$ cat src/rtl/pwm_pkg.sv
// Shared types and constants for the PWM capture block.
package pwm_pkg;

  typedef enum logic [1:0] {
    ST_IDLE    = 2'd0,
    ST_ARM     = 2'd1,
    ST_MEASURE = 2'd2
  } state_e;

  localparam int DUTY_SCALE = 100;
  localparam int DUTY_W     = 7;
  // Cycles after reset before s2 reflects the real pin level.
  localparam int SETTLE_CYCLES = 2;

endpackage

$ cat src/rtl/pwm_div.sv
// Sequential restoring divider, one quotient bit per cycle.
// busy covers the NUM_W iterations plus one drain cycle; done and quotient are valid in the last iteration cycle.
module pwm_div #(
  parameter int NUM_W = 23,
  parameter int DEN_W = 16
) (
  input  logic             clk,
  input  logic             rst,
  input  logic             start,
  input  logic [NUM_W-1:0] numerator,
  input  logic [DEN_W-1:0] denominator,
  output logic             busy,
  output logic             done,
  output logic [NUM_W-1:0] quotient
);

  localparam int IDX_W = $clog2(NUM_W + 1);

  logic [IDX_W-1:0] idx_q, idx_d;
  logic             busy_q, busy_d;
  logic [NUM_W-1:0] quo_q, quo_d;
  logic [DEN_W-1:0] rem_q, rem_d;
  logic [DEN_W-1:0] den_q, den_d;
  logic [DEN_W:0]   trial;

  always_comb begin
    idx_d  = idx_q;
    busy_d = busy_q;
    quo_d  = quo_q;
    rem_d  = rem_q;
    den_d  = den_q;
    done   = 1'b0;
    trial  = {rem_q, quo_q[NUM_W-1]};
    if (!busy_q) begin
      if (start) begin
        busy_d = 1'b1;
        idx_d  = IDX_W'(NUM_W);
        quo_d  = numerator;
        rem_d  = '0;
        den_d  = denominator;
      end
    end else if (idx_q != '0) begin
      if (trial >= {1'b0, den_q}) begin
        rem_d = DEN_W'(trial - {1'b0, den_q});
        quo_d = {quo_q[NUM_W-2:0], 1'b1};
      end else begin
        rem_d = trial[DEN_W-1:0];
        quo_d = {quo_q[NUM_W-2:0], 1'b0};
      end
      idx_d = idx_q - 1'b1;
      done  = (idx_q == IDX_W'(1));
    end else begin
      busy_d = 1'b0;
    end
  end

  always_ff @(posedge clk) begin
    if (rst) begin
      idx_q  <= '0;
      busy_q <= 1'b0;
      quo_q  <= '0;
      rem_q  <= '0;
      den_q  <= '0;
    end else begin
      idx_q  <= idx_d;
      busy_q <= busy_d;
      quo_q  <= quo_d;
      rem_q  <= rem_d;
      den_q  <= den_d;
    end
  end

  assign busy     = busy_q;
  assign quotient = quo_d;

endmodule

$ cat src/rtl/pwm_capture.sv
// PWM capture: measures period and high time of a pin waveform and reports integer duty percent.
//   state      | meaning
//   ST_IDLE    | wait for a settled low level on the synchronized pin
//   ST_ARM     | wait for the first rise; no result from it
//   ST_MEASURE | latch high time on fall, report period on every rise
module pwm_capture
  import pwm_pkg::*;
#(
  parameter int CNT_W = 16
) (
  input  logic              clk,
  input  logic              rst,
  input  logic              pwm_in,
  output logic [CNT_W-1:0]  period_cnt,
  output logic [CNT_W-1:0]  high_cnt,
  output logic [DUTY_W-1:0] duty_pct,
  output logic              valid,
  output logic              overrun,
  output logic              timeout
);

  localparam int              NUM_W   = CNT_W + DUTY_W;
  localparam logic [CNT_W-1:0] CNT_MAX = '1;

  state_e            state_q, state_d;
  logic              s1_q, s1_d, s2_q, s2_d, s3_q, s3_d;
  logic [1:0]        settle_q, settle_d;
  logic [CNT_W-1:0]  cnt_q, cnt_d;
  logic [CNT_W-1:0]  hi_q, hi_d;
  logic [CNT_W-1:0]  res_per_q, res_per_d;
  logic [CNT_W-1:0]  res_hi_q, res_hi_d;
  logic [CNT_W-1:0]  period_cnt_q, period_cnt_d;
  logic [CNT_W-1:0]  high_cnt_q, high_cnt_d;
  logic [DUTY_W-1:0] duty_q, duty_d;
  logic              valid_q, valid_d;
  logic              overrun_q, overrun_d;
  logic              timeout_q, timeout_d;

  logic              rise, fall;
  logic              div_start, div_busy, div_done;
  logic [NUM_W-1:0]  div_num, div_quo;
  logic              unused_quo_hi;

  assign rise          = s2_q & ~s3_q;
  assign fall          = ~s2_q & s3_q;
  assign div_num       = NUM_W'(hi_q) * NUM_W'(DUTY_SCALE);
  assign unused_quo_hi = ^div_quo[NUM_W-1:DUTY_W];

  always_comb begin
    s1_d         = pwm_in;
    s2_d         = s1_q;
    s3_d         = s2_q;
    settle_d     = (settle_q != 2'd0) ? settle_q - 2'd1 : 2'd0;
    cnt_d        = rise ? CNT_W'(1) : ((cnt_q == CNT_MAX) ? cnt_q : cnt_q + 1'b1);
    state_d      = state_q;
    hi_d         = hi_q;
    res_per_d    = res_per_q;
    res_hi_d     = res_hi_q;
    period_cnt_d = period_cnt_q;
    high_cnt_d   = high_cnt_q;
    duty_d       = duty_q;
    valid_d      = 1'b0;
    overrun_d    = 1'b0;
    timeout_d    = 1'b0;
    div_start    = 1'b0;

    case (state_q)
      ST_IDLE: begin
        if (settle_q == 2'd0 && !s2_q) state_d = ST_ARM;
      end
      ST_ARM: begin
        if (rise) state_d = ST_MEASURE;
      end
      ST_MEASURE: begin
        if (fall) begin
          hi_d = cnt_q;
        end else if (rise) begin
          if (div_busy) begin
            overrun_d = 1'b1;
          end else begin
            div_start = 1'b1;
            res_per_d = cnt_q;
            res_hi_d  = hi_q;
          end
        end else if (cnt_q == CNT_MAX) begin
          timeout_d = 1'b1;
          state_d   = ST_IDLE;
        end
      end
      default: state_d = ST_IDLE;
    endcase

    // Results come from the snapshot taken at division start, not the live hi_q.
    if (div_done) begin
      period_cnt_d = res_per_q;
      high_cnt_d   = res_hi_q;
      duty_d       = div_quo[DUTY_W-1:0];
      valid_d      = 1'b1;
    end
  end

  always_ff @(posedge clk) begin
    if (rst) begin
      state_q      <= ST_IDLE;
      s1_q         <= 1'b0;
      s2_q         <= 1'b0;
      s3_q         <= 1'b0;
      settle_q     <= 2'(SETTLE_CYCLES);
      cnt_q        <= '0;
      hi_q         <= '0;
      res_per_q    <= '0;
      res_hi_q     <= '0;
      period_cnt_q <= '0;
      high_cnt_q   <= '0;
      duty_q       <= '0;
      valid_q      <= 1'b0;
      overrun_q    <= 1'b0;
      timeout_q    <= 1'b0;
    end else begin
      state_q      <= state_d;
      s1_q         <= s1_d;
      s2_q         <= s2_d;
      s3_q         <= s3_d;
      settle_q     <= settle_d;
      cnt_q        <= cnt_d;
      hi_q         <= hi_d;
      res_per_q    <= res_per_d;
      res_hi_q     <= res_hi_d;
      period_cnt_q <= period_cnt_d;
      high_cnt_q   <= high_cnt_d;
      duty_q       <= duty_d;
      valid_q      <= valid_d;
      overrun_q    <= overrun_d;
      timeout_q    <= timeout_d;
    end
  end

  pwm_div #(
    .NUM_W(NUM_W),
    .DEN_W(CNT_W)
  ) u_div (
    .clk        (clk),
    .rst        (rst),
    .start      (div_start),
    .numerator  (div_num),
    .denominator(cnt_q),
    .busy       (div_busy),
    .done       (div_done),
    .quotient   (div_quo)
  );

  assign period_cnt = period_cnt_q;
  assign high_cnt   = high_cnt_q;
  assign duty_pct   = duty_q;
  assign valid      = valid_q;
  assign overrun    = overrun_q;
  assign timeout    = timeout_q;

endmodule
$ cat config.mk
export PLATFORM = ihp-sg13g2
export DESIGN_NAME = pwm_capture
export DESIGN_NICKNAME = d
export VERILOG_FILES = /design/src/rtl/pwm_pkg.sv /design/src/rtl/pwm_div.sv /design/src/rtl/pwm_capture.sv
export SDC_FILE = /design/constraint.sdc
export NUM_CORES = 1
export LEC_CHECK = 0
export ABC_AREA = 0
export BUFFER_PORTS_ARGS = -buffer_cell sg13g2_buf_1
export CORE_ASPECT_RATIO = 0.9
export CORE_UTILIZATION = 61
export CTS_BUF_LIST = sg13g2_buf_8
export DETAILED_ROUTE_END_ITERATION = 12
export GPL_ROUTABILITY_DRIVEN = 0
export PLACE_DENSITY = 0.82
export SYNTH_ARGS = -nofsm -noshare
export SYNTH_HDL_FRONTEND = slang
export SYNTH_SLANG_ARGS = --single-unit
$ cat constraint.sdc
create_clock -name clk -period 3.25 [get_ports clk]
set_clock_uncertainty 0.2 [all_clocks]
set_input_delay 0.325 -clock clk [delete_from_list [all_inputs] [get_ports clk]]
set_output_delay 0.325 -clock clk [all_outputs]
set_load 0.05 [all_outputs]
==> flow_metrics.tcl, run 1 <==
set metrics [dict create \
    wl_um 28900 \
    antenna_cells 0 \
    r2r-start "u_div.den_q[3]$_SDFFE_PP0P_" \
    metal3_length_um 12400 \
    critical_path_class "reg2reg" \
    setup_violations 0 \
    synthFlopType "dfrbpq_1" \
    status "finished with violations" \
    dp_hpwl_um 21900 \
    ir_worst_vdd_mv 4.22 \
    grt_antenna_before_repair 0 \
    fmax_mhz 346 \
    syn_area_mm2 0.0166 \
    rsz0062_at_grt "false" \
    n_fill_cell 1299 \
    maxCapViolations 0 \
    synth_area_leaders "dfrbpq_1 47%, nand2_1 11%, a21oi_1 6.8%" \
    switching_power_mw 0.652 \
    most-common-layout-cells "243 x nand2_1, 158 x dfrbpq_1, 158 x tiehi, 135 x buf_1, 124 x a21oi_1" \
    remaining_drc_errors 0 \
    power_leakage_nw 576 \
    cp_max_fo 8 \
    wl_per_cell_um 21.1 \
    synthToLayoutAreaGrowth_pct 14.7 \
    dieWidth_um 209 \
    r2r_slack_ps 360 \
    grt_overflow 0 \
    grt_use_total_pct 9.71 \
    num_vias 7807 \
    cts_tree "done" \
    finalCritPeriodShare_pct 88.9 \
    endpoint_kind "flip-flop" \
    maxUsedRoutingLayer "Metal4" \
    coreArea_mm2 0.0269 \
    wirelength_metal2_um 15800 \
    clock-sinks 158 \
    pwr-share-clk_pct 38.6 \
    grt_max_degree 17 \
    synth_area_per_cell_um2 14.8 \
    vias_per_cell 5.70 \
    yosysTopAreaCell "dfrbpq_1" \
    drv_fanout 1 \
    finalMaxSlewViolations 0 \
    required_ps 3230 \
    ys_seq_elements 158 \
    die_area_mm2 0.0400 \
    arrival_ps 2870 \
    cts-buffers-inserted 49 \
    pwr-share-comb_pct 1.4 \
    htreeDepth 5 \
    final_hold_viol_count 0 \
    postCtsSetupBuffers 0 \
    relSlewSlack_pct 79.3 \
    clkLatencyLatePin_ps 300 \
    ys_warn_count 1 \
    std_cell_rows 41 \
    io_buffers 44 \
    taps 0 \
    final_common_cell "nand2_1" \
    swShare_pct 14.8 \
    ant_nets 0 \
    reg2reg_to "u_div.rem_q[4]$_SDFFE_PP0P_" \
    min_to "s2_q$_SDFF_PP0_" \
    violations "max-fanout violations" \
    hp-class "reg2reg" \
    reg2regPathDepth 15 \
    seqPwrFrac_pct 60.0 \
    dr.pass1.iters 5 \
    clk_pin_slew_worst_paths_ps 30 \
    cts_root_buf "buf_8" \
    synthCells 1122 \
    die_h_um 191 \
    grt_pass1_vias 7804 \
    drt_iter0_markers 373 \
    period_minus_slack_ps 2890 \
    min_from "s1_q$_SDFF_PP0_" \
    hold_depth 1 \
    start_util_pct 61.8 \
    drive_gt1_share_pct 4.82 \
    fin_cells 1370 \
    layout.nets 1373 \
    synth.top_cell.area_share_pct 46.6 \
    power_density_mw_per_mm2 232 \
    clk_path_buf_depth 3 \
    synth_cell_types 36 \
    tightest_slew_ps 518 \
    fin_tns_setup_ps 0 \
    startpoint_type "flip-flop" \
    dr_wl_metal4_um 763 \
    internal-power_mw 3.76 \
    seq_area_frac_synth_pct 46.6 \
    place_inst 1318 \
    grt_pass1_wl_um 47100 \
    io_pins 45 \
]
[flip-flops by register name, indices dropped and copies added, names as in the netlist]
register	cells
u_div.den_q	16
u_div.busy	1
settle_q	2
high_cnt	16
timeout	1
s2_q	1
u_div.quo_q	23
s1_q	1
valid	1
duty_pct	7
period_cnt	16
u_div.idx_q	5
overrun	1
cnt_q	16
hi_q	16
state_q	2
u_div.rem_q	16
s3_q	1
res_hi_q	16
[routing by layer]
layer   vias to the layer above  global-route usage (%)
Metal5                        -                       0
Metal2                     3478                    24.7
Metal1                     4170                       -
Metal4                        0                   0.294
Metal3                      159                    15.1
[through the flow]
stage                     power, mW  hold slack [ps]  cell area, um^2  setup WS (ps)  util (%)
after floorplan                2.71             46.4            17700            989         -
after detailed placement       2.73             56.1            17900            449      66.5
after CTS                      4.42             58.3            19000            399      70.9
after global routing           4.51             62.8            19000            176      70.9
after global placement         2.72             50.7            17900            598      66.5
final                          4.41             62.3            19000            362      70.9
[cell usage after synthesis (11+ instances only)]
cell      count
buf_2        16
nor3_1       19
o21ai_1      81
a21o_1       11
buf_1        71
xor2_1       38
and2_1       18
nor2_1       82
nand2_1     243
dfrbpq_1    158
xnor2_1      56
a221oi_1     17
nand3_1      15
a21oi_1     124
a22oi_1      30
nor2b_1      24
inv_1        35
nand2b_1     31
[worst max-delay path, cell delays in order (launching register included)]
cell	delay, ps
dfrbpq_1	230
nor2b_2	150
a221oi_1	60
a221oi_1	240
o21ai_1	210
nand4_1	80
nand4_1	270
o21ai_1	160
nand3_1	150
a221oi_1	230
a221oi_1	240
buf_1	220
buf_1	140
nand2_2	40
xnor2_1	90
o21ai_1	60
[what timing repair did]
item,in CTS,in global routing
hold buffers,1,0
hold endpoints to repair,1,0
resized for setup,0,0
[power groups by stage]
| stage | registers, mW | clock network [mW] | logic, mW |
|---|---|---|---|
| after CTS | 2.65 | 1.71 | 0.0566 |
| after floorplan | 2.67 | 0 | 0.0454 |
| after detailed placement | 2.67 | 0 | 0.0556 |
| after global placement | 2.67 | 0 | 0.0549 |
| final | 2.65 | 1.70 | 0.0608 |
| after global routing | 2.65 | 1.79 | 0.0701 |
[cell type report]
type	count	area, um^2	area share [%]
Clock buffer	49	1160	6.07
Clock inverter	2	10.9	0.0572
Sequential cell	158	7740	40.7
Tie cell	158	1150	6.02
Inverter	35	191	1.00
Timing Repair Buffer	136	996	5.23
Multi-Input combinational cell	832	7800	41.0
[cell families (layout without fill, tap and decap cells)]
family / count (synthesis) / after routing / synth area share (%)
buf+inv: 131 / 222 / 6.32
compound gates: 265 / 265 / 15.7
xor+xnor: 94 / 94 / 8.22
other cells: 1 / 158 / 0.0437
mux: 3 / 3 / 0.328
simple gates: 470 / 470 / 22.8
flops: 158 / 158 / 46.6
[worst max path at each step]
stage | startpoint | slack (ps) | endpoint
3_3_place_gp | u_div.den_q[3]$_SDFFE_PP0P_ | 600 | u_div.rem_q[4]$_SDFFE_PP0P_
3_5_place_dp | u_div.den_q[3]$_SDFFE_PP0P_ | 450 | u_div.rem_q[4]$_SDFFE_PP0P_
6_report | u_div.den_q[3]$_SDFFE_PP0P_ | 360 | u_div.rem_q[4]$_SDFFE_PP0P_
4_1_cts | u_div.den_q[3]$_SDFFE_PP0P_ | 400 | u_div.rem_q[4]$_SDFFE_PP0P_
2_1_floorplan | u_div.den_q[0]$_SDFFE_PP0P_ | 990 | u_div.rem_q[11]$_SDFFE_PP0P_
5_1_grt | u_div.den_q[3]$_SDFFE_PP0P_ | 180 | u_div.rem_q[4]$_SDFFE_PP0P_
(Power assumes the default switching activity.)
==> inputs of run 2 (changes only) <==
==> constraint.sdc (replaced) <==
create_clock -name clk -period 3.25 [get_ports clk]
set_clock_uncertainty 0.2 [all_clocks]
set_input_delay 0.4875 -clock clk [delete_from_list [all_inputs] [get_ports clk]]
set_output_delay 0.4875 -clock clk [all_outputs]
set_load 0.05 [all_outputs]
==> flow_metrics.tcl, run 2 (same netlist as run 1, synthesis figures left out) <==
set metrics [dict create \
    grt_max_degree 17 \
    critical_path_class "reg2reg" \
    tightest_slew_ps 539 \
    regArea_mm2 0.00774 \
    finalMaxSlewViolations 0 \
    grt_pass1_vias 7803 \
    crit_buf_inv 2 \
    cp.depth 15 \
    power_density_mw_per_mm2 231 \
    power_leakage_nw 590 \
    cts-resized-gates 0 \
    std_cell_rows 41 \
    num_vias 7828 \
    clkLatencyLatePin_ps 310 \
    fin_tns_setup_ps 0 \
    n_fill_cell 1255 \
    arrival_ps 2910 \
    wirelength_metal2_um 15600 \
    htreeDepth 5 \
    drv_fanout 1 \
    clk_pin_slew_worst_paths_ps 30 \
    final_common_cell "nand2_1" \
    die_area_mm2 0.0400 \
    final_hold_viol_count 0 \
    grt_antenna_before_repair 0 \
    path_cells "nor2b_2, a21oi_2, a221oi_1, o21ai_1, nand4_1, nand4_1, o21ai_1, nand3_1, a221oi_1, a221oi_1, buf_1, buf_1, nand2_2, xnor2_1, o21ai_1" \
    violations "max-fanout violations" \
    most-common-layout-cells "243 x nand2_1, 158 x dfrbpq_1, 158 x tiehi, 134 x buf_1, 124 x a21oi_1" \
    cts_root_buf "buf_8" \
    taps 0 \
    relSlewSlack_pct 78.5 \
    antenna_cells 0 \
    fin_util_pct 70.8 \
    fin_total_pwr_mw 4.40 \
    coreArea_mm2 0.0269 \
    hp-class "reg2reg" \
    ir_worst_vdd_mv 4.20 \
    grt_overflow 0 \
    dp_hpwl_um 22100 \
    r2r-start "u_div.den_q[0]$_SDFFE_PP0P_" \
    drive_gt1_share_pct 4.82 \
    largest_register_ffs 23 \
    ctsHoldBuffers 0 \
    synthToLayoutAreaGrowth_pct 14.6 \
    drt_iter0_markers 485 \
    period_minus_slack_ps 2930 \
    remaining_drc_errors 0 \
    clock-sinks 158 \
    status "finished with violations" \
    startpoint_type "flip-flop" \
    worstSetupStartpoint "u_div.den_q[0]$_SDFFE_PP0P_" \
    cp_max_fo 8 \
    required_ps 3230 \
    reg2regPathDepth 15 \
    clk_path_buf_depth 3 \
    slowest_delay_ps 280 \
    cts-buffers-inserted 49 \
    crit_path_top_delay_cell "a221oi_1" \
    wl_per_cell_um 21.2 \
    dr.pass1.iters 4 \
    r2r_slack_ps 320 \
    setup_violations 0 \
    vias_per_cell 5.72 \
    die_h_um 191 \
    rsz0062_at_grt "false" \
    layout.nets 1371 \
    metal3_length_um 12400 \
    fmax_mhz 341 \
    grt_pass1_wl_um 47200 \
    io_pins 45 \
    dieWidth_um 209 \
    ant_nets 0 \
    endpoint_kind "flip-flop" \
    cts_tree "done" \
    critical_path.top_delay_family "compound AO/OA/AOI/OAI gates" \
    io_buffers 44 \
    multi_input_area_mm2 0.00780 \
    reg2reg_to "u_div.rem_q[4]$_SDFFE_PP0P_" \
    wl_um 29000 \
    maxCapViolations 0 \
    finalCritPeriodShare_pct 90.1 \
    start_util_pct 61.8 \
    crit_end "u_div.rem_q[4]$_SDFFE_PP0P_" \
    regMostFlops "u_div.quo_q" \
    hold_ws_ps 78.4 \
    postCtsSetupBuffers 0 \
    dr_wl_metal4_um 931 \
    grt_use_total_pct 9.75 \
]
## run 2: worst min-delay path by stage
stage	startpoint	to	slack, ps	cells past startpoint
after detailed placement	settle_q[0]$_SDFF_PP0_	settle_q[0]$_SDFF_PP0_	70	1
after floorplan	s1_q$_SDFF_PP0_	s2_q$_SDFF_PP0_	50	1
after global routing	settle_q[0]$_SDFF_PP0_	settle_q[0]$_SDFF_PP0_	90	1
after CTS	settle_q[0]$_SDFF_PP0_	settle_q[0]$_SDFF_PP0_	80	1
final	s1_q$_SDFF_PP0_	s2_q$_SDFF_PP0_	80	1
after global placement	s1_q$_SDFF_PP0_	s2_q$_SDFF_PP0_	50	1
## run 2: final cells by class
cell class | count | area share, %
Tie cell | 158 | 6.03
Clock buffer | 49 | 6.08
Sequential cell | 158 | 40.7
Inverter | 35 | 1.00
Timing Repair Buffer | 134 | 5.11
Clock inverter | 2 | 0.0573
Multi-Input combinational cell | 832 | 41.0
## run 2: metrics by stage
stage                     area (um^2)  setup WS (ps)  instances
after floorplan                 17700            989       1279
after global placement          17800            603       1317
after detailed placement        17800            462       1317
after CTS                       19000            394       1368
after global routing            19000            137       1368
final                           19000            321       1368
## run 2: power by group
group / switching [mW] / total, mW / internal (mW)
clock network: 0.583 / 1.69 / 1.10
logic: 0.0485 / 0.0601 / 0.0114
registers: 0.00615 / 2.65 / 2.64
total: 0.638 / 4.40 / 3.76
## run 2: layer usage
layer   track usage, %  up-vias  share of wire, %
Metal1               -     4180                 -
Metal2            24.7     3453                54
Metal3            15.2      191                43
Metal4           0.328        4               3.2
Metal5               0        -             0.048
